### src/rtl/arm_pipe_pkg.sv
// Shared types and constants for the ARM pipeline control logic.
package arm_pipe_pkg;

    localparam int unsigned REG_IDX_W = 4;
    localparam int unsigned WCNT_W    = 4;

    typedef enum logic [0:0] {
        IDLE,
        WAIT
    } mem_state_t;

    // True when a source register matches a destination that will be written back.
    function automatic logic reg_hit(
        input logic [REG_IDX_W-1:0] src,
        input logic [REG_IDX_W-1:0] dest,
        input logic                 dest_valid
    );
        return dest_valid && (src == dest);
    endfunction

endpackage

### src/rtl/pipeline_ctrl_if.sv
// Pipeline-side bundle of the freeze/flush controller: hazard inputs in, stage controls out.
interface pipeline_ctrl_if #(
    parameter int unsigned CNT_W = 16
);
    import arm_pipe_pkg::*;

    logic [REG_IDX_W-1:0] id_src1;
    logic [REG_IDX_W-1:0] id_src2;
    logic                 id_use_src1;
    logic                 id_use_src2;
    logic [REG_IDX_W-1:0] exe_dest;
    logic                 exe_wb_en;
    logic                 exe_mem_r;
    logic [REG_IDX_W-1:0] mem_dest;
    logic                 mem_wb_en;
    logic                 mem_req;
    logic                 branch_taken;

    logic                 freeze_if;
    logic                 freeze_id;
    logic                 freeze_back;
    logic                 flush_if_reg;
    logic                 flush_id_reg;
    logic                 mem_busy;
    logic [CNT_W-1:0]     stall_cnt;
    logic [CNT_W-1:0]     flush_cnt;

    // Pipeline datapath side.
    modport master (
        output id_src1, id_src2, id_use_src1, id_use_src2,
        output exe_dest, exe_wb_en, exe_mem_r, mem_dest, mem_wb_en, mem_req, branch_taken,
        input  freeze_if, freeze_id, freeze_back, flush_if_reg, flush_id_reg, mem_busy,
        input  stall_cnt, flush_cnt
    );

    // Controller side.
    modport slave (
        input  id_src1, id_src2, id_use_src1, id_use_src2,
        input  exe_dest, exe_wb_en, exe_mem_r, mem_dest, mem_wb_en, mem_req, branch_taken,
        output freeze_if, freeze_id, freeze_back, flush_if_reg, flush_id_reg, mem_busy,
        output stall_cnt, flush_cnt
    );

endinterface

### src/rtl/mem_wait_fsm.sv
// Wait-state sequencer for multi-cycle SRAM accesses in the MEM stage.
// An access holds mem_stall for MEM_WAIT-1 cycles, then releases for one cycle.
module mem_wait_fsm
    import arm_pipe_pkg::*;
#(
    parameter int unsigned MEM_WAIT = 4
) (
    input  logic clk,
    input  logic rst,
    input  logic mem_req,
    output logic mem_stall,
    output logic mem_busy
);

    localparam bit HasWait = (MEM_WAIT > 1);
    // First WAIT cycle sees MEM_WAIT-2; the cycle with wcnt==0 is the release.
    localparam logic [WCNT_W-1:0] WcntLoad = HasWait ? WCNT_W'(MEM_WAIT - 2) : '0;

    mem_state_t        state_q, state_d;
    logic [WCNT_W-1:0] wcnt_q, wcnt_d;

    // State and wait counter registers; reset aborts any access in flight.
    always_ff @(posedge clk) begin
        if (!rst) begin
            state_q <= IDLE;
            wcnt_q  <= '0;
        end else begin
            state_q <= state_d;
            wcnt_q  <= wcnt_d;
        end
    end

    // Next-state logic.
    always_comb begin
        state_d = state_q;
        wcnt_d  = wcnt_q;
        unique case (state_q)
            IDLE: begin
                if (mem_req && HasWait) begin
                    state_d = WAIT;
                    wcnt_d  = WcntLoad;
                end
            end
            WAIT: begin
                if (wcnt_q != '0) begin
                    wcnt_d = wcnt_q - WCNT_W'(1);
                end else begin
                    state_d = IDLE;
                end
            end
        endcase
    end

    // Outputs; the release cycle (WAIT, wcnt==0) drops the stall so MEM_Reg captures.
    always_comb begin
        mem_stall = 1'b0;
        mem_busy  = 1'b0;
        if (rst) begin
            unique case (state_q)
                IDLE: mem_stall = mem_req && HasWait;
                WAIT: begin
                    mem_stall = (wcnt_q != '0);
                    mem_busy  = 1'b1;
                end
            endcase
        end
    end

endmodule

### src/rtl/pipeline_ctrl.sv
// Central freeze/flush controller for the 5-stage pipeline: RAW hazard detection,
// MEM wait-state sequencing, branch squash and stall/flush performance counters.
module pipeline_ctrl
    import arm_pipe_pkg::*;
#(
    parameter int unsigned MEM_WAIT = 4,
    parameter bit          FWD_EN   = 1'b0,
    parameter int unsigned CNT_W    = 16
) (
    input logic            clk,
    input logic            rst,
    pipeline_ctrl_if.slave bus
);

    logic mem_stall;
    logic mem_busy;
    logic hit1, hit2, hz;

    logic freeze_if, freeze_id, freeze_back, flush_if_reg, flush_id_reg;

    logic [CNT_W-1:0] stall_cnt_q, stall_cnt_d;
    logic [CNT_W-1:0] flush_cnt_q, flush_cnt_d;

    mem_wait_fsm #(
        .MEM_WAIT (MEM_WAIT)
    ) u_mem_wait_fsm (
        .clk       (clk),
        .rst       (rst),
        .mem_req   (bus.mem_req),
        .mem_stall (mem_stall),
        .mem_busy  (mem_busy)
    );

    // RAW hazard detect; with forwarding only a load in EXE cannot be bypassed.
    always_comb begin
        hit1 = 1'b0;
        hit2 = 1'b0;
        if (FWD_EN) begin
            hit1 = bus.id_use_src1
                && reg_hit(bus.id_src1, bus.exe_dest, bus.exe_wb_en && bus.exe_mem_r);
            hit2 = bus.id_use_src2
                && reg_hit(bus.id_src2, bus.exe_dest, bus.exe_wb_en && bus.exe_mem_r);
        end else begin
            hit1 = bus.id_use_src1
                && (reg_hit(bus.id_src1, bus.exe_dest, bus.exe_wb_en)
                    || reg_hit(bus.id_src1, bus.mem_dest, bus.mem_wb_en));
            hit2 = bus.id_use_src2
                && (reg_hit(bus.id_src2, bus.exe_dest, bus.exe_wb_en)
                    || reg_hit(bus.id_src2, bus.mem_dest, bus.mem_wb_en));
        end
    end

    assign hz = hit1 || hit2;

    // Priority mux: memory stall, then taken branch, then hazard bubble.
    always_comb begin
        freeze_if    = 1'b0;
        freeze_id    = 1'b0;
        freeze_back  = 1'b0;
        flush_if_reg = 1'b0;
        flush_id_reg = 1'b0;
        if (!rst) begin
            // everything held low during reset
        end else if (mem_stall) begin
            // A pending branch waits here and is re-evaluated on the release cycle.
            freeze_if   = 1'b1;
            freeze_id   = 1'b1;
            freeze_back = 1'b1;
        end else if (bus.branch_taken) begin
            flush_if_reg = 1'b1;
            flush_id_reg = 1'b1;
        end else if (hz) begin
            freeze_if    = 1'b1;
            freeze_id    = 1'b1;
            flush_id_reg = 1'b1;
        end
    end

    // Saturating counter next-state.
    always_comb begin
        stall_cnt_d = stall_cnt_q;
        flush_cnt_d = flush_cnt_q;
        if (freeze_if && (stall_cnt_q != {CNT_W{1'b1}})) begin
            stall_cnt_d = stall_cnt_q + CNT_W'(1);
        end
        if (flush_if_reg && (flush_cnt_q != {CNT_W{1'b1}})) begin
            flush_cnt_d = flush_cnt_q + CNT_W'(1);
        end
    end

    // Performance counter registers.
    always_ff @(posedge clk) begin
        if (!rst) begin
            stall_cnt_q <= '0;
            flush_cnt_q <= '0;
        end else begin
            stall_cnt_q <= stall_cnt_d;
            flush_cnt_q <= flush_cnt_d;
        end
    end

    assign bus.freeze_if    = freeze_if;
    assign bus.freeze_id    = freeze_id;
    assign bus.freeze_back  = freeze_back;
    assign bus.flush_if_reg = flush_if_reg;
    assign bus.flush_id_reg = flush_id_reg;
    assign bus.mem_busy     = mem_busy;
    assign bus.stall_cnt    = stall_cnt_q;
    assign bus.flush_cnt    = flush_cnt_q;

endmodule

### src/flat_wrapper.sv
// flat-port wrapper written by rule: the top's interface ports become plain ports
module pipeline_ctrl_flat import arm_pipe_pkg::*;
#(
    parameter int unsigned MEM_WAIT = 4,
    parameter bit          FWD_EN   = 1'b0,
    parameter int unsigned CNT_W    = 16
)
  (clk, rst, bus_id_src1, bus_id_src2, bus_id_use_src1, bus_id_use_src2, bus_exe_dest, bus_exe_wb_en, bus_exe_mem_r, bus_mem_dest, bus_mem_wb_en, bus_mem_req, bus_branch_taken, bus_freeze_if, bus_freeze_id, bus_freeze_back, bus_flush_if_reg, bus_flush_id_reg, bus_mem_busy, bus_stall_cnt, bus_flush_cnt);
  pipeline_ctrl_if #(.CNT_W(CNT_W)) bus_i ();
  input logic clk;
  input logic rst;
  input wire logic [$bits(bus_i.id_src1)-1:0] bus_id_src1;
  input wire logic [$bits(bus_i.id_src2)-1:0] bus_id_src2;
  input wire logic [$bits(bus_i.id_use_src1)-1:0] bus_id_use_src1;
  input wire logic [$bits(bus_i.id_use_src2)-1:0] bus_id_use_src2;
  input wire logic [$bits(bus_i.exe_dest)-1:0] bus_exe_dest;
  input wire logic [$bits(bus_i.exe_wb_en)-1:0] bus_exe_wb_en;
  input wire logic [$bits(bus_i.exe_mem_r)-1:0] bus_exe_mem_r;
  input wire logic [$bits(bus_i.mem_dest)-1:0] bus_mem_dest;
  input wire logic [$bits(bus_i.mem_wb_en)-1:0] bus_mem_wb_en;
  input wire logic [$bits(bus_i.mem_req)-1:0] bus_mem_req;
  input wire logic [$bits(bus_i.branch_taken)-1:0] bus_branch_taken;
  output wire logic [$bits(bus_i.freeze_if)-1:0] bus_freeze_if;
  output wire logic [$bits(bus_i.freeze_id)-1:0] bus_freeze_id;
  output wire logic [$bits(bus_i.freeze_back)-1:0] bus_freeze_back;
  output wire logic [$bits(bus_i.flush_if_reg)-1:0] bus_flush_if_reg;
  output wire logic [$bits(bus_i.flush_id_reg)-1:0] bus_flush_id_reg;
  output wire logic [$bits(bus_i.mem_busy)-1:0] bus_mem_busy;
  output wire logic [$bits(bus_i.stall_cnt)-1:0] bus_stall_cnt;
  output wire logic [$bits(bus_i.flush_cnt)-1:0] bus_flush_cnt;
  assign bus_i.id_src1 = bus_id_src1;
  assign bus_i.id_src2 = bus_id_src2;
  assign bus_i.id_use_src1 = bus_id_use_src1;
  assign bus_i.id_use_src2 = bus_id_use_src2;
  assign bus_i.exe_dest = bus_exe_dest;
  assign bus_i.exe_wb_en = bus_exe_wb_en;
  assign bus_i.exe_mem_r = bus_exe_mem_r;
  assign bus_i.mem_dest = bus_mem_dest;
  assign bus_i.mem_wb_en = bus_mem_wb_en;
  assign bus_i.mem_req = bus_mem_req;
  assign bus_i.branch_taken = bus_branch_taken;
  assign bus_freeze_if = bus_i.freeze_if;
  assign bus_freeze_id = bus_i.freeze_id;
  assign bus_freeze_back = bus_i.freeze_back;
  assign bus_flush_if_reg = bus_i.flush_if_reg;
  assign bus_flush_id_reg = bus_i.flush_id_reg;
  assign bus_mem_busy = bus_i.mem_busy;
  assign bus_stall_cnt = bus_i.stall_cnt;
  assign bus_flush_cnt = bus_i.flush_cnt;
  pipeline_ctrl #(.MEM_WAIT(MEM_WAIT), .FWD_EN(FWD_EN), .CNT_W(CNT_W)) u_core (.clk(clk), .rst(rst), .bus(bus_i));
endmodule
### config.mk
export PLATFORM = asap7
export DESIGN_NAME = pipeline_ctrl_flat
export DESIGN_NICKNAME = d
export VERILOG_FILES = /design/src/rtl/arm_pipe_pkg.sv /design/src/rtl/pipeline_ctrl_if.sv /design/src/rtl/mem_wait_fsm.sv /design/src/rtl/pipeline_ctrl.sv /design/src/flat_wrapper.sv
export SDC_FILE = /design/constraint.sdc
export NUM_CORES = 1
export LEC_CHECK = 0
export BUFFER_PORTS_ARGS = -buffer_cell BUFx4_ASAP7_75t_R
export CORE_AREA = 1.2 1.2 9 9.2
export CORNER = TC
export DETAILED_ROUTE_END_ITERATION = 10
export DIE_AREA = 0 0 10.2 10.4
export PLACE_DENSITY = 0.8
export REMOVE_ABC_BUFFERS = 1
export SYNTH_ARGS = -nofsm -noshare
export SYNTH_HDL_FRONTEND = slang
export SYNTH_SLANG_ARGS = --single-unit
### constraint.sdc
# times in ps, capacitances in fF
create_clock -name clk -period 460 [get_ports clk]
set_clock_uncertainty 20 [all_clocks]
set_input_delay 69 -clock clk [delete_from_list [all_inputs] [get_ports clk]]
set_output_delay 69 -clock clk [all_outputs]
set_load 2 [all_outputs]
==> Word-level counts from Yosys, hierarchy flattened <==
Index checks and enable logic that the tools add are counted.
{ "op_classes": {"bitwise": 1, "shifts": 0, "div_mod_pow": 0, "n_lt_le_gt_ge": 0, "multipliers": 0, "n_mux": 22, "addsub": 3, "eq_ne": 8, "reduce_logical": 13} }
{ "op_table": {"columns": ["op", "count"], "rows": [
  ["$add A16 B1 Y16 const B", 2],
  ["$ne A16 B16 Y1 const B", 2],
  ["$mux W1", 17],
  ["$eq A4 B4 Y1", 4],
  ["$logic_and A1 B1 Y1", 8],
  ["$mux W4", 2],
  ["$pmux W4 S2", 1],
  ["$pmux W1 S2", 2],
  ["$reduce_bool A4 Y1", 1],
  ["$sub A4 B1 Y4 const B", 1],
  ["$logic_or A1 B1 Y1", 3],
  ["$ne A2 B1 Y1 const B", 1],
  ["$ne A2 B2 Y1 const B", 1],
  ["$reduce_and A2 Y1", 1],
  ["$not A1 Y1", 1]
]} }
{ "totals": {"out_inout_bits": 38, "mem_count": 0, "latchBits": 0, "mem_bits_ro": 0, "ram_bits": 0, "word_cells": 51, "regBits": 37} }

==> Depth between registers and ports, before layout <==
Gate-level depths: netlist of the first run.
{ "depth": {"ltp_word": 10, "ltp_mapped": 10} }

==> By module <==
From an unflattened synthesis of the first run, not the netlist that was laid out.
{ "unflattened": {"cells_unflattened": 241, "hier_area_um2": 30.020} }
{ "modules_own_cells": {"columns": ["module", "instances", "area_each_um2", "seq_area_each_um2", "cells_per_inst"], "rows": [
  ["pipeline_ctrl", 1, 26.302, 9.331, 212],
  ["mem_wait_fsm", 1, 3.718, 1.458, 29]
]} }

==> Least setup slack after synthesis of the first run <==
No wires, ideal clock.
{ "synth_timing": {"kind": "register -> register", "startpoint": "register u_core.stall_cnt_q[3] (netlist: u_core.bus.stall_cnt[3])", "endpoint": "register u_core.stall_cnt_q[6] (netlist: u_core.bus.stall_cnt[6])", "n_path_buf": 1, "path_slack_ps": 78.4, "required_ps": 419.8, "stages_incl_launch_ff": 9, "arrival_ps": 341.5, "cell_sequence": "DFFHQNx1 OR5x2 OR3x2 OR4x2 AND2x4 AOI21x1 BUFx6f OR4x1 AND3x2"} }
{ "synth_via": {"elab_chain_cells": 2} }
{ "synth_rtl": {"columns": ["item", "line_no", "text"], "rows": [
  ["start: declaration", "pipeline_ctrl.sv:21", "logic [CNT_W-1:0] stall_cnt_q, stall_cnt_d;"],
  ["start signal: assignment", "pipeline_ctrl.sv:97", "stall_cnt_q <= stall_cnt_d;"],
  ["branches (longest 2 deep; another with $add A16 B1 Y16)", null, null]
]} }
Parallel ways; which one is timed is not known.
A chain may end at the register's enable or synchronous reset.

==> Worst setup path in the final report of the first run <==
{ "layout_timing": {"startpoint": "register u_core.stall_cnt_q[0] (netlist: u_core.bus.stall_cnt[0])", "endpoint": "register u_core.stall_cnt_q[9] (netlist: u_core.bus.stall_cnt[9])"} }
The elaborated chain is that of the path after synthesis.

==> results.ini, run 1 <==
[logic_synthesis]
synthesis.area_um2 = 32.0
synth_seq_cells = 37
yosysSeqAreaShare_pct = 33.8
syn_avg_cell_area_um2 = 0.125
yosys_warnings = 1
synth_area_leaders = DFFHQNx1 (34%), XNOR2x2 (11%), INVx1 (5.7%)
synth.distinct_cells = 32
postSynthCellCount = 256
synth-main-ff-cell = DFFHQNx1
synth_top_area_share_pct = 33.8
yosys.area.top_type = DFFHQNx1
async_reset_ff_share_pct = 0

[timing]
fin_ws_ps = 44.5
tightest_slew_ps = 83.4
maxSlewHeadroom_pct = 73.9
tns_ps = 0
hold_viol_final = 0
min_period_over_period_pct = 90.3
max_freq_mhz = 2410
drv_slew = 0
setup_viol = 0
min_period_ps = 415
rsz0062_at_grt = no

[clocking]
clk_pin_slew_ps = 34
cts_resized = 0
cts_tree = done
clock_sinks = 37
hold_buffers = 0
cts_buffer_depth = 2
cts_root_buf = BUFx2
h-tree-depth = 2
postCtsSetupBuffers = 0
cts_buffers = 5
clk_latency_ps = 53

[finish]
final_cell_mix = BUFx4 (61), INVx1 (42), DFFHQNx1 (37), XNOR2x2 (21), AND3x1 (19)
syn_to_final_growth_pct = 24.5
fin_nets = 338
multi_input_area_um2 = 18.1
mostFrequentLayoutCell = BUFx4
nFillCells = 348
seqCellArea_um2 = 10.8
drive_gt1_share_pct = 42.7
insertedDiodeCount = 0

[global_routing]
grt_pass1_vias = 2230
grt_max_degree = 32
grt_pass1_wl_um = 970
globalRoute.totalOverflow = 0
gr-usage-all-layers_pct = 6.98

[critical_path]
crit_path_max_fanout = 20
crit_path_end_kind = flip-flop
reg2reg_depth = 8
startpoint_type = flip-flop
worstPathArrival_ps = 435
critical_path_required_ps = 480
crit_type = flip-flop to flip-flop

[die]
start_util_pct = 52.9
core_um2 = 60.5
io_pins = 63
dieArea_um2 = 106
dieWidth_um = 10.2
die_h_um = 10.4
core.rowCount = 29

[placed_design]
place_hpwl_um = 464
place.gp.congestion = 0.527
portBuffers = 61
dp_slack_ps = 46.6

[pwr]
power_density_nw_per_um2 = 4940
power_leakage_nw = 40.1
ir_drop_v = 0.00140

[worst_hold_path]
holdCritPathClass = input pin to flip-flop
hold_depth = 2

[routing]
route.detailed.drc = 0
vias_per_cell = 6.17
wl_um = 572
wire_per_inst_um = 1.54
via_count = 2296
dr.pass1.iters = 3
drtIter0Drc = 44
ant_nets = 0

[run_status]
status = finished, final reports clean

[run]
cap_violations = 0

## critical path, stage by stage (launching register included)
cell and delay (ps):
DFFHQNx1 75, OR5x2 68, OR3x2 52, OR4x2 57
AND2x4 25, AOI21x1 11, BUFx3 39, OR3x1 26
AND3x2 27
## through the flow
| step | utilization [%] | total power [mW] | area [um2] | hold slack (ps) | cells |
|---|---|---|---|---|---|
| 5_1_grt | 65.8 | 0.202 | 39.8 | 20.3 | 372 |
| 6_report | 65.8 | 0.196 | 39.8 | 22.5 | 372 |
| 3_3_place_gp | 64.4 | 0.139 | 38.9 | 37.5 | 364 |
| 4_1_cts | 65.8 | 0.198 | 39.8 | 21.4 | 372 |
| 3_5_place_dp | 64.4 | 0.139 | 38.9 | 37.2 | 364 |
| 2_1_floorplan | - | 0.125 | 30.8 | 35.1 | 242 |
## layout make-up
cell class / instances / area share, %
multi-input cells: 163 / 45.6
flip-flops and latches: 37 / 27.1
repair buffers: 64 / 16.3
inverters: 42 / 4.62
well taps: 58 / 4.25
clock buffers: 8 / 2.13
## cell families after synthesis
family	synth area share (%)
buffers and inverters	9.49
and+or+nand+nor	28.7
AOI/OAI and AO/OA	17.5
xor gates and xnor gates	10.5
DFF	33.8
## cells in the mapped netlist (all sizes together), types with 4 or more instances
cell type	n
OR2	9
BUF	14
OA21	6
OR4	8
OAI21	14
INV	42
AOI211	4
DFFHQN	37
AND2	9
OA211	7
OR3	19
AO21	6
NOR2	4
AND3	24
AND4	5
XNOR2	21
OR5	7
AOI21	7
NAND2	8
## metal layers
metal	up-vias	wire, um	GRT usage (%)
M1	979	-	-
M2	1162	199	13.6
M3	123	275	13.7
M4	32	77	4.65
M5	0	20	2.18
M6	0	0	0
M7	-	0	0
## final timing paths
kind	slack, ps	endpoint	start
setup reg to reg	45	u_core.bus.stall_cnt[9]$_SDFFE_PN0P_	u_core.bus.stall_cnt[0]$_SDFFE_PN0P_
setup / recovery	45	u_core.bus.stall_cnt[9]$_SDFFE_PN0P_	u_core.bus.stall_cnt[0]$_SDFFE_PN0P_
hold reg to reg	36	u_core.bus.flush_cnt[15]$_SDFFE_PN0P_	u_core.bus.flush_cnt[15]$_SDFFE_PN0P_
hold / removal	22	u_core.u_mem_wait_fsm.state_q$_SDFF_PN0_	rst
## sequential cells by signal, summed over array words and instances, names as in the netlist
signal and count:
u_core.bus.flush_cnt 16, u_core.bus.stall_cnt 16, u_core.u_mem_wait_fsm.wcnt_q 4, u_core.u_mem_wait_fsm.state_q 1
## where the power goes
group / total [mW] / leakage, nW / internal (mW) / switching (mW)
Sequential: 0.0982 / 8.12 / 0.0963 / 0.00190
Combinational: 0.0360 / 30.9 / 0.0197 / 0.0163
Clock: 0.0621 / 1.02 / 0.0313 / 0.0308
Note: power is estimated with default switching activity, not from simulation.
==> run 2: changes to the inputs <==
--- a/config.mk
+++ b/config.mk
@@ -5,12 +5,12 @@
 export SDC_FILE = /design/constraint.sdc
 export NUM_CORES = 1
 export LEC_CHECK = 0
+export ABC_AREA = 1
 export BUFFER_PORTS_ARGS = -buffer_cell BUFx4_ASAP7_75t_R
-export CORE_AREA = 1.2 1.2 9 9.2
+export CORE_AREA = 1.2 1.2 12 12.2
 export CORNER = TC
 export DETAILED_ROUTE_END_ITERATION = 10
-export DIE_AREA = 0 0 10.2 10.4
-export PLACE_DENSITY = 0.8
+export DIE_AREA = 0 0 13.2 13.4
 export REMOVE_ABC_BUFFERS = 1
 export SYNTH_ARGS = -nofsm -noshare
 export SYNTH_HDL_FRONTEND = slang
==> results.ini, run 2 <==
[clocking]
clk_pin_slew_ps = 24  ; -10 ps
cts_root_buf = BUFx4
cts_buffers = 5  ; unchanged
postCtsSetupBuffers = 0  ; unchanged
clock_sinks = 37  ; unchanged
cts_tree = done
hold_buffers = 0  ; unchanged
cts_buffer_depth = 2  ; unchanged
clk_latency_ps = 59  ; +6 ps
cts_resized = 0  ; unchanged
h-tree-depth = 2  ; unchanged

[routing]
wl_um = 729  ; +27%
ant_nets = 0  ; unchanged
wirelength_m2_um = 299  ; +50%
drtIter0Drc = 35  ; -20%
wl_m4_um = 56  ; -27%
route.detailed.drc = 0  ; unchanged
vias_per_cell = 5.73  ; -7.1%
dr_wl_m3_um = 342  ; +24%
wire_per_inst_um = 1.59  ; +3.3%
dr.pass1.iters = 4  ; +1
via_count = 2632  ; +15%

[finish]
insertedDiodeCount = 0  ; unchanged
final_cell_mix = BUFx4 (66), INVx1 (43), NAND2x1 (43), AOI21x1 (37), DFFHQNx1 (37)
fin_area_um2 = 48.1  ; +21%
stdcell_count = 459  ; +23%
fin_nets = 404  ; +20%
mostFrequentLayoutCell = BUFx4
nFillCells = 618  ; +78%
drive_gt1_share_pct = 34.8  ; -7.8 points
multi_input_area_um2 = 25.3  ; +39%
syn_to_final_growth_pct = 22.0
seqCellArea_um2 = 10.8  ; unchanged

[logic_synthesis]
yosysMostFrequentCell = INVx1
yosysSeqAreaShare_pct = 27.4  ; -6.4 points
synthTopCellsByCount = INVx1 (44), NAND2x1 (43), AOI21x1 (37), DFFHQNx1 (37), OAI21x1 (35)
synth-main-ff-cell = DFFHQNx1
synth_comb_area_leader = simple AND/OR/NAND/NOR gates
yosys_warnings = 1  ; unchanged
synth_area_leaders = DFFHQNx1 (27%), XOR2x2 (11%), AOI21x1 (11%)
synthesis.area_um2 = 39.4  ; +23%
synth_seq_cells = 37  ; unchanged
yosys.area.top_type = DFFHQNx1
synth_compound_gate_area_share_pct = 23.9  ; +6.4 points
postSynthCellCount = 318  ; +24%
synth-simple-area-share_pct = 26.5  ; -2.3 points
synth.distinct_cells = 26  ; -19%
synthAdderAreaFrac_pct = 0  ; unchanged
synthXorXnorAreaFrac_pct = 13.8  ; +3.3 points
syn_avg_cell_area_um2 = 0.124  ; -0.77%
async_reset_ff_share_pct = 0  ; unchanged
synth_top_area_share_pct = 27.4  ; -6.4 points

[timing]
hold_viol_final = 0  ; unchanged
min_period_over_period_pct = 90.0  ; -0.30 points
fin_ws_ps = 45.9  ; +1.39 ps
fin_hold_ws_ps = 23.8  ; +1.31 ps
tightest_slew_ps = 152  ; +69.0 ps
max_freq_mhz = 2420  ; +0.34%
drv_slew = 0  ; unchanged
maxSlewHeadroom_pct = 52.4  ; -22 points
setup_viol = 0  ; unchanged
min_period_ps = 414  ; -1.39 ps
rsz0062_at_grt = no

[critical_path]
crit_path_max_fanout = 6  ; -70%
rrSetupSlack_ps = 88  ; +44 ps
path_cells = AND3x1, AO21x1, AND3x1, NAND2x1, INVx2, AO21x1, BUFx4
crit_slowest_cell = DFFHQNx1
critical_path.max_stage_delay_ps = 70  ; -5 ps
crit_path_end_kind = primary output
startpoint_type = flip-flop
critical_path_required_ps = 371  ; -109 ps
crit_type = flip-flop to primary output
worstPathArrival_ps = 325  ; -110 ps

[die]
die_h_um = 13.4  ; +29%
core.rowCount = 40  ; +38%
dieArea_um2 = 177  ; +67%
core_um2 = 116  ; +92%
dieWidth_um = 13.2  ; +29%
start_util_pct = 33.9  ; -19 points
io_pins = 63  ; unchanged

[placed_design]
portBuffers = 61  ; unchanged
place.gp.congestion = 0.523  ; -0.87%
dp_slack_ps = 90.1  ; +43.4 ps
place_inst = 452  ; +24%
dpl_cell_area_um2 = 47.3  ; +21%
place_hpwl_um = 572  ; +23%

[global_routing]
grt_pass1_vias = 2624  ; +18%
grt_max_degree = 21  ; -34%
grt_pass1_wl_um = 1230  ; +27%
globalRoute.totalOverflow = 0  ; unchanged
gr-usage-all-layers_pct = 5.27  ; -1.7 points

[worst_hold_path]
holdCritPathClass = input pin to flip-flop

[pwr]
power_leakage_nw = 44.8  ; +12%
power_density_nw_per_um2 = 4230  ; -14%
ir_drop_v = 0.00164  ; +17%
p_total_mw = 0.203  ; +3.6%

[run]
cap_violations = 0  ; unchanged

[run_status]
status = finished, final reports clean

-- run 2: cell families (layout without fill, tap and decap cells) --
kind of cell,after synthesis,after routing
and+or+nand+nor,104,104
AOI/OAI and AO/OA,82,82
buffers and inverters,61,122
DFF,37,37
xor gates and xnor gates,34,34
-- run 2: final timing paths --
path                                                                    from                                     to  cells past startpoint
worst max-delay path            u_core.u_mem_wait_fsm.wcnt_q[0]$_SDFFE_PN0P_                       bus_flush_id_reg                      7
worst min-delay path                                                     rst   u_core.bus.flush_cnt[6]$_SDFFE_PN0P_                      3
worst max register to register          u_core.bus.flush_cnt[0]$_SDFFE_PN0P_   u_core.bus.flush_cnt[8]$_SDFFE_PN0P_                      8
worst min register to register         u_core.bus.flush_cnt[15]$_SDFFE_PN0P_  u_core.bus.flush_cnt[14]$_SDFFE_PN0P_                      1
-- run 2: metal layers --
layer	vias to the layer above	GRT usage, %	share of wire, %
M1	1114	-	-
M2	1376	11.3	41
M3	104	10.2	47
M4	38	2.21	7.7
M5	0	2.03	4.3
M6	0	0	0
M7	-	0	0
-- run 2: area by class of cell --
type                       instances  area share (%)
inverter                          50            4.76
tap                               80            4.85
sequential                        37            22.4
clock inverter                     1           0.152
multi-input combinational        220            52.6
timing repair buffer              65            13.7
clock buffer                       6            1.49
-- run 2: power by group --
group	internal [mW]	total [mW]	leakage [nW]	switching, mW
sequential	0.0968	0.0989	8.12	0.00204
combinational	0.0193	0.0412	35.7	0.0218
clock	0.0297	0.0634	0.981	0.0338
-- run 2: metrics by stage --
| stage | utilization [%] | TNS, ps |
|---|---|---|
| after floorplan | - | -161 |
| after global placement | 40.7 | 0 |
| after detailed placement | 40.7 | 0 |
| after CTS | 41.4 | 0 |
| after global routing | 41.4 | 0 |
| final | 41.4 | 0 |
-- run 2: worst max-delay path, delay by kind of cell (launching register included) --
| family | cells | cell delay (ps) |
|---|---|---|
| buffers and inverters | 2 | 50 |
| flip-flops | 1 | 70 |
| AO/OA/AOI/OAI | 2 | 48 |
| AND/OR/NAND/NOR | 3 | 97 |
==> run 3: changes to the inputs <==
--- a/config.mk
+++ b/config.mk
@@ -5,12 +5,11 @@
 export SDC_FILE = /design/constraint.sdc
 export NUM_CORES = 1
 export LEC_CHECK = 0
-export ABC_AREA = 1
 export BUFFER_PORTS_ARGS = -buffer_cell BUFx4_ASAP7_75t_R
-export CORE_AREA = 1.2 1.2 12 12.2
+export CORE_AREA = 1.2 1.2 10.9 11.1
 export CORNER = TC
 export DETAILED_ROUTE_END_ITERATION = 10
-export DIE_AREA = 0 0 13.2 13.4
+export DIE_AREA = 0 0 12.1 12.3
 export REMOVE_ABC_BUFFERS = 1
 export SYNTH_ARGS = -nofsm -noshare
 export SYNTH_HDL_FRONTEND = slang
==> results.ini, run 3 (synthesis results as in run 1) <==
[timing]
drv_slew = 0  ; unchanged
tns_ps = 0  ; unchanged
max_freq_mhz = 2400  ; -0.61%
maxSlewHeadroom_pct = 78.6  ; +26 points
min_period_ps = 417  ; +2.55 ps
setup_viol = 0  ; unchanged
tightest_slew_ps = 68.3  ; -84.0 ps
rsz0062_at_grt = no
hold_viol_final = 0  ; unchanged
min_period_over_period_pct = 90.6  ; +0.55 points

[critical_path]
worstPathArrival_ps = 439  ; +114 ps
crit_type = flip-flop to flip-flop
crit_path_end_kind = flip-flop
crit_family = simple AND/OR/NAND/NOR gates
startpoint_type = flip-flop
crit_path_max_fanout = 20  ; +14
crit_slowest_cell = DFFHQNx1
cp.buffers_inverters = 1  ; -1
critical_path.max_stage_delay_ps = 76  ; +6 ps
critical_path_required_ps = 482  ; +111 ps
path_cells = OR5x2, OR3x2, OR4x2, AND2x4, AOI21x1, BUFx3, OR4x1, AND3x2

[global_routing]
grt_max_degree = 37  ; +76%
grt_pass1_wl_um = 1020  ; -17%
globalRoute.totalOverflow = 0  ; unchanged
grt_pass1_vias = 2284  ; -13%
gr-usage-all-layers_pct = 5.11  ; -0.16 points

[placed_design]
place_hpwl_um = 479  ; -16%
portBuffers = 61  ; unchanged
place.gp.congestion = 0.519  ; -0.63%
dpl_cell_area_um2 = 39.3  ; -17%

[finish]
drive_gt1_share_pct = 42.5  ; +7.7 points
insertedDiodeCount = 0  ; unchanged
syn_to_final_growth_pct = 25.1
nFillCells = 505  ; -18%
fin_area_um2 = 40.0  ; -17%
final_cell_mix = BUFx4 (61), INVx1 (42), DFFHQNx1 (37), XNOR2x2 (21), AND3x1 (19)
mostFrequentLayoutCell = BUFx4
fin_nets = 337  ; -17%

[clocking]
clk_pin_slew_ps = 39  ; +15 ps
hold_buffers = 0  ; unchanged
cts_resized = 0  ; unchanged
postCtsSetupBuffers = 0  ; unchanged
clk_latency_ps = 55  ; -4 ps
cts_buffer_depth = 2  ; unchanged
h-tree-depth = 2  ; unchanged
clock_sinks = 37  ; unchanged
cts_root_buf = BUFx2
cts_tree = done
cts_buffers = 5  ; unchanged

[routing]
wl_m4_um = 82  ; +46%
ant_nets = 0  ; unchanged
vias_per_cell = 5.84  ; +1.9%
wirelength_m2_um = 242  ; -19%
wire_per_inst_um = 1.56  ; -1.5%
dr.pass1.iters = 3  ; -1
wl_um = 602  ; -17%
topRoutingLayerUsed = M5
route.detailed.drc = 0  ; unchanged
dr_wl_m3_um = 257  ; -25%
drtIter0Drc = 55  ; +57%
via_count = 2250  ; -15%

[pwr]
power_density_nw_per_um2 = 4740  ; +12%
ir_drop_v = 0.00135  ; -18%
power_leakage_nw = 39.7  ; -11%
p_total_mw = 0.190  ; -6.8%

[die]
dieWidth_um = 12.1  ; -8.3%
core_um2 = 93.4  ; -19%
start_util_pct = 34.2  ; +0.26 points
io_pins = 63  ; unchanged
core.rowCount = 36  ; -10%
dieArea_um2 = 149  ; -16%
die_h_um = 12.3  ; -8.2%

[run_status]
status = finished, final reports clean

[run]
cap_violations = 0  ; unchanged

[worst_hold_path]
holdCritPathClass = input pin to flip-flop

## run 3: cell types whose count changed in the layout (fill, tap and decap cells not counted), moves of 6 or more
cell and change:
AND3x1 +14, AOI21x1 -30, INVx2 -7, NAND2x1 -35, NOR2x1 -28, OA211x2 +6
OAI21x1 -21, OR2x2 +6, OR3x1 +16, OR5x1 +6, XNOR2x2 +15, XOR2x2 -28
## run 3: area by class of cell
| cell class | count | area, um2 | share of cell area, % |
|---|---|---|---|
| clock buffers | 6 | 0.569 | 1.42 |
| clock inverters | 2 | 0.146 | 0.365 |
| inverters | 42 | 1.84 | 4.60 |
| multi-input cells | 163 | 18.1 | 45.4 |
| flip-flops and latches | 37 | 10.8 | 27.0 |
| well taps | 72 | 2.10 | 5.25 |
| repair buffers | 63 | 6.40 | 16.0 |
## run 3: worst register-to-register path, delay by kind of cell, from the launching register on
family,cells,stage delay (ps)
buffers and inverters,1,39
AOI/OAI and AO/OA,1,11
DFF,1,76
and+or+nand+nor,6,258
## run 3: path summary, 6_finish.rpt
| kind | cells after the start | slack [ps] | endpoint | start |
|---|---|---|---|---|
| hold reg to reg | 1 | 37 | u_core.bus.flush_cnt[15]$_SDFFE_PN0P_ | u_core.bus.flush_cnt[15]$_SDFFE_PN0P_ |
| setup reg to reg | 8 | 43 | u_core.bus.stall_cnt[13]$_SDFFE_PN0P_ | u_core.bus.stall_cnt[0]$_SDFFE_PN0P_ |
| hold / removal | 3 | 22 | u_core.u_mem_wait_fsm.wcnt_q[0]$_SDFFE_PN0P_ | bus_mem_req |
| setup / recovery | 8 | 43 | u_core.bus.stall_cnt[13]$_SDFFE_PN0P_ | u_core.bus.stall_cnt[0]$_SDFFE_PN0P_ |
## run 3: report_power, final
part           leakage, nW  switching, mW  total, mW  internal (mW)
Sequential            8.12        0.00189     0.0981         0.0962
Combinational         30.8         0.0162     0.0358         0.0195
Clock                0.801         0.0337     0.0557         0.0220
Total                 39.7         0.0518      0.190          0.138
## run 3: through the flow
stage / worst slack (ps) / instances / hold slack (ps) / utilization, %
5_1_grt: 28.0 / 385 / 18.7 / 42.8
4_1_cts: 43.5 / 385 / 21.4 / 42.8
6_report: 43.4 / 385 / 22.4 / 42.8
3_3_place_gp: 47.7 / 377 / 37.5 / 42.0
2_1_floorplan: 40.0 / 242 / 35.1 / -
3_5_place_dp: 47.0 / 377 / 38.0 / 42.0
## run 3: layer usage
layer | global-route usage (%) | vias up
M4 | 3.73 | 28
M3 | 9.09 | 106
M2 | 10.9 | 1139
M5 | 1.53 | 0
M1 | - | 977
M6 | 0 | 0
M7 | 0 | -
